File: config.mk
export PLATFORM = ihp-sg13g2
export DESIGN_NAME = cic_decimator
export DESIGN_NICKNAME = d
export VERILOG_FILES = /design/src/rtl/cic_decimator.sv
export SDC_FILE = /design/constraint.sdc
export NUM_CORES = 2
export LEC_CHECK = 0
export BUFFER_PORTS_ARGS = -buffer_cell sg13g2_buf_4
export CAP_MARGIN = 20
export CORE_UTILIZATION = 50
export DETAILED_ROUTE_END_ITERATION = 7
export GPL_TIMING_DRIVEN = 0
export PLACE_DENSITY_LB_ADDON = 0.1
export SYNTH_ARGS = -nofsm -noshare
export SYNTH_HDL_FRONTEND = slang
export SYNTH_SLANG_ARGS = --single-unit
File: constraint.sdc
create_clock -name clk_in -period 9.6 [get_ports clk_in]
set_input_delay 1.92 -clock clk_in [delete_from_list [all_inputs] [get_ports clk_in]]
set_output_delay 1.92 -clock clk_in [all_outputs]
set_load 0.01 [all_outputs]
File: src/rtl/cic_decimator.sv
// Multi-channel decimating CIC filter. It uses pipelined integrators, a strobed comb chain,
// and a round-half-up output stage that saturates to OWIDTH.
module cic_decimator #(
    parameter int ORDER  = 3,
    parameter int R      = 8,
    parameter int DM     = 1,
    parameter int WIDTH  = 16,
    parameter int OWIDTH = 16,
    parameter int CH     = 2
) (
    input  logic                  reset,
    input  logic                  clk_in,
    input  logic                  in_valid,
    input  logic [CH*WIDTH-1:0]   in,
    output logic                  out_valid,
    output logic [CH*OWIDTH-1:0]  out,
    output logic [CH-1:0]         out_sat
);
    localparam int unsigned G  = $clog2((R * DM) ** ORDER);
    localparam int unsigned AW = WIDTH + G;
    localparam int unsigned S  = AW - OWIDTH;
    localparam int unsigned CW = $clog2(R);

    logic [CW-1:0]        cnt_q, cnt_d;
    logic [ORDER:0]       stb_q, stb_d;
    logic signed [AW-1:0] integ_q [CH][ORDER];
    logic signed [AW-1:0] integ_d [CH][ORDER];
    logic signed [AW-1:0] comb_q  [CH][ORDER];
    logic signed [AW-1:0] comb_d  [CH][ORDER];
    logic signed [AW-1:0] dly_q   [CH][ORDER][DM];
    logic signed [AW-1:0] dly_d   [CH][ORDER][DM];
    logic signed [AW-1:0] tap     [CH][ORDER];
    logic [CH*OWIDTH-1:0] out_q, out_d;
    logic [CH-1:0]        out_sat_q, out_sat_d;
    logic                 out_valid_q, out_valid_d;
    logic [CH*OWIDTH-1:0] res_w;
    logic [CH-1:0]        clip_w;

    // Each integrator stage adds the previous stage's registered value, which gives one stage of pipelining per integrator.
    always_comb begin
        integ_d = integ_q;
        if (in_valid) begin
            for (int c = 0; c < CH; c++) begin
                integ_d[c][0] = integ_q[c][0] + AW'($signed(in[c*WIDTH +: WIDTH]));
                for (int k = 1; k < ORDER; k++) begin
                    integ_d[c][k] = integ_q[c][k] + integ_q[c][k-1];
                end
            end
        end
    end

    // A strobe is launched on the sample that completes each group of R accepted samples.
    always_comb begin
        cnt_d = cnt_q;
        stb_d = {stb_q[ORDER-1:0], 1'b0};
        if (in_valid) begin
            if (cnt_q == CW'(R - 1)) begin
                cnt_d    = '0;
                stb_d[0] = 1'b1;
            end else begin
                cnt_d = cnt_q + 1'b1;
            end
        end
    end

    always_comb begin
        for (int c = 0; c < CH; c++) begin
            tap[c][0] = integ_q[c][ORDER-1];
            for (int k = 1; k < ORDER; k++) begin
                tap[c][k] = comb_q[c][k-1];
            end
        end
    end

    // Comb k fires on stb[k] and subtracts the oldest entry of its DM-deep delay line.
    always_comb begin
        comb_d = comb_q;
        dly_d  = dly_q;
        for (int c = 0; c < CH; c++) begin
            for (int k = 0; k < ORDER; k++) begin
                if (stb_q[k]) begin
                    comb_d[c][k]   = tap[c][k] - dly_q[c][k][DM-1];
                    dly_d[c][k][0] = tap[c][k];
                    for (int j = 1; j < DM; j++) begin
                        dly_d[c][k][j] = dly_q[c][k][j-1];
                    end
                end
            end
        end
    end

    for (genvar c = 0; c < CH; c++) begin : g_ch
        if (S == 0) begin : g_full
            assign res_w[c*OWIDTH +: OWIDTH] = comb_q[c][ORDER-1];
            assign clip_w[c]                 = 1'b0;
        end else begin : g_rnd
            localparam logic signed [AW:0] HALF = (AW+1)'(1) <<< (S - 1);
            localparam logic signed [AW:0] MAXV = ((AW+1)'(1) <<< (OWIDTH - 1)) - (AW+1)'(1);
            localparam logic signed [AW:0] MINV = ~MAXV;
            logic signed [AW:0] sum;
            logic signed [AW:0] shr;
            // One guard bit keeps the rounding add from wrapping.
            assign sum = {comb_q[c][ORDER-1][AW-1], comb_q[c][ORDER-1]} + HALF;
            assign shr = sum >>> S;
            assign clip_w[c] = (shr > MAXV) || (shr < MINV);
            assign res_w[c*OWIDTH +: OWIDTH] = (shr > MAXV) ? OWIDTH'(MAXV) :
                                               (shr < MINV) ? OWIDTH'(MINV) : OWIDTH'(shr);
        end
    end

    always_comb begin
        out_d       = out_q;
        out_sat_d   = out_sat_q;
        out_valid_d = stb_q[ORDER];
        if (stb_q[ORDER]) begin
            out_d     = res_w;
            out_sat_d = clip_w;
        end
    end

    always_ff @(posedge clk_in or posedge reset) begin
        if (reset) begin
            cnt_q       <= '0;
            stb_q       <= '0;
            out_q       <= '0;
            out_sat_q   <= '0;
            out_valid_q <= 1'b0;
            for (int c = 0; c < CH; c++) begin
                for (int k = 0; k < ORDER; k++) begin
                    integ_q[c][k] <= '0;
                    comb_q[c][k]  <= '0;
                    for (int j = 0; j < DM; j++) begin
                        dly_q[c][k][j] <= '0;
                    end
                end
            end
        end else begin
            cnt_q       <= cnt_d;
            stb_q       <= stb_d;
            out_q       <= out_d;
            out_sat_q   <= out_sat_d;
            out_valid_q <= out_valid_d;
            integ_q     <= integ_d;
            comb_q      <= comb_d;
            dly_q       <= dly_d;
        end
    end

    assign out       = out_q;
    assign out_sat   = out_sat_q;
    assign out_valid = out_valid_q;

endmodule

==> reports/qor.txt <==
max-slew violations = 0
Synth cell types = 39
simple-gate share of the synthesized area = 0.215
GR Util Metal4 = 0
period utilisation layout = 0.457
Area after DPL = 0.0586 mm2
fmax = 228 MHz
gr busiest metal = Metal2
synthesized area = 0.0562 mm2
CTS tree = built
GR Util Metal2 = 0.211
Crit path required time = 9.81 ns
routed wire length on Metal4 = 1720 um
die height = 370 um
switching share of power = 0.318
multiplexer share of the synthesized area = 0.0529
final WL = 93900 um
Setup CP Type = input pin to register
Clk network pwr share = 0.160
worst-path maximum fanout = 8
routing usage on Metal3 = 0.151
HP Class = register to register
die area = 0.137 mm2
Peak VDD IR = 4200 uV
antenna cells = 0
detail-routed via count per cell = 5.97
I/O Buffers = 63
# hold bufs at CTS = 0
TritonCTS buffer count = 77
fillers = 6190
DR iter-0 viols = 1010
DR WL/cell = 23.0 um
clk sink count = 476
Cells after DPL = 4001
Sequential Power Share = 0.376
Max clock buf depth = 3
routed wl Metal3 = 42800 um
final core occ = 0.559
crit start category = input pin
Root Driver = buf_16
TritonRoute pass-1 iters = 5
H-Tree Level Count = 4
via count = 24.4k
Pwr per Cell Area = 185 mW/mm2
Comb power frac = 0.464
Metal2 wire length = 49400 um
internal power = 7860 uW
number of setup violations in the final report = 0
fin crit period = 4.39 ns
main combinational cell family by area after synthesis = simple AND/OR/NAND/NOR gates
Clk pin slew, worst setup/hold paths = 0.02 ns
GR Overflow Total = 0
#FFs+latches synth = 476
Fin. Hold Viols = 0
final instance count without filler cells = 4084
gpl congestion = 0.461
largest net degree at the start of global routing = 17
design area = 0.0622 mm2
Final TNS setup = 0 ns
tap cells = 0
post-route ant nets = 0
initial antenna violation count = 0
Max Clock Skew = 0.0193 ns
Final nets = 4116
max_cap viols = 0
Main synth FF type = dfrbpq_1
Core ar. = 0.111 mm2
Syn Inst Count = 3742
worst-margin pin slew = 0.370 ns
violated checks = max-fanout violations
# rows = 88
status = finished with violations
Leak Pwr = 3.44 uW
Area Growth Syn to Fin = 10.7%
Total GRT Usage = 0.0890
IO Pins = 70
DRC = 0
Starting Density = 0.504
fraction of layout cells with a size suffix above 1 = 0.0573
first-pass GRT wire length = 150000 um
max-fanout violation count = 1
critical path arrival = 4.59 ns
Seq/Total Area, Yosys = 0.415
RSZ-0062 raised after global routing = no
Synth Area per Inst = 15.0 um2
die span in x = 370 um
Slew headroom = 0.852
post-synthesis xor/xnor area fraction = 0.120
commonest non-fill, non-tap cell in the layout = buf_1
syn_nets = 3777
Tot Pwr = 11500 uW
Skew-Pair Late Insertion Delay = 0.34 ns
vias in the first global route = 24.7k
Final HPWL DP = 72900 um
most frequent cells in the layout = 572 x buf_1, 476 x dfrbpq_1, 377 x xnor2_1, 334 x nand2_1, 300 x nor2_1
yosys synthesis warning count = 1
complex-gate fraction of the synthesized area = 0.112
CP endpoint kind = register
Switch Pwr = 3660 uW
Post-CTS Setup Inserts = 0
cells resized by post-CTS repair = 0
## final timing paths
path                                    from           end  slack (ns)  depth (start not counted)
worst max-delay path                   in[1]  integ_q[144]        5.21                         22
worst min-delay path                stb_q[0]      stb_q[1]        0.20                          0
worst max register to register  integ_q[100]   integ_q[99]        6.45                         22
worst min register to register      stb_q[0]      stb_q[1]        0.20                          0
max in group asynchronous              reset     dly_q[69]        6.43                          7
min in group asynchronous              reset     dly_q[97]        2.37                          5
## kinds of logic after synthesis
| group | after synthesis |
|---|---|
| XOR/XNOR | 465 |
| flip-flops | 476 |
| buffers and inverters | 617 |
| multiplexers | 164 |
| AO/OA/AOI/OAI | 632 |
| AND/OR/NAND/NOR | 1388 |
## flip-flops by register name, indices dropped and copies added, names as in the netlist
register	flops
comb_q	134
cnt_q	3
out_sat	2
dly_q	150
integ_q	150
out	32
out_valid	1
stb_q	4
## metrics by stage
stage          setup slack [ns]  hold slack (ns)
2_1_floorplan              3.45            0.191
3_3_place_gp               1.33            0.193
3_5_place_dp               4.84            0.199
4_1_cts                    5.24            0.202
5_1_grt                    4.91            0.135
6_report                   5.21            0.201
## per-layer routing
layer   vias to the layer above  share of wire
Metal1                    13326              -
Metal3                      248           0.46
Metal2                    10813           0.53
Metal5                        -        0.00026
Metal4                        4          0.018
## critical path, cell delays in order
cell and delay, ns:
buf_4 0.07, a22oi_1 0.08, o21ai_1 0.12, a21o_1 0.15, o21ai_1 0.08, a21oi_1 0.09, a21oi_1 0.07, o21ai_1 0.15
a21o_1 0.13, buf_2 0.09, a221oi_1 0.09, nor4_2 0.28, a221oi_1 0.09, nor4_1 0.25, a21oi_1 0.15, a21oi_1 0.10
buf_4 0.11, buf_1 0.16, and2_1 0.12, buf_1 0.09, a22oi_1 0.08, xnor2_1 0.10
## layout make-up
type / instances / area (um2) / share of cell area
inverter: 182 / 1020 / 0.0163
clock buffer: 81 / 3670 / 0.0590
sequential: 476 / 23300 / 0.375
timing repair buffer: 260 / 2340 / 0.0377
clock inverter: 1 / 10.9 / 0.000175
multi-input combinational: 2649 / 28100 / 0.452
buffer: 435 / 3780 / 0.0607
## synth_stat cells, drive strengths merged (93+ instances only)
| library cell | count | area (um2) |
|---|---|---|
| nor3 | 95 | 898 |
| nand2 | 334 | 2420 |
| nand2b | 132 | 1200 |
| dfrbpq | 476 | 23300 |
| o21ai | 253 | 2300 |
| inv | 182 | 1010 |
| mux2 | 164 | 2980 |
| nor2b | 118 | 1070 |
| xnor2 | 377 | 5470 |
| a21oi | 229 | 2080 |
| nand3 | 93 | 844 |
| buf | 435 | 3780 |
| nor2 | 302 | 2200 |
## power groups by stage
stage	Sequential [uW]	Clock [uW]	Combinational, uW
global route	4400	1950	5980
finish	4330	1850	5350
global placement	4410	0	5180
detailed placement	4360	0	5340
CTS	4340	1870	5370
floorplan	4350	0	4390
Note: power is estimated with default switching activity, not from simulation.
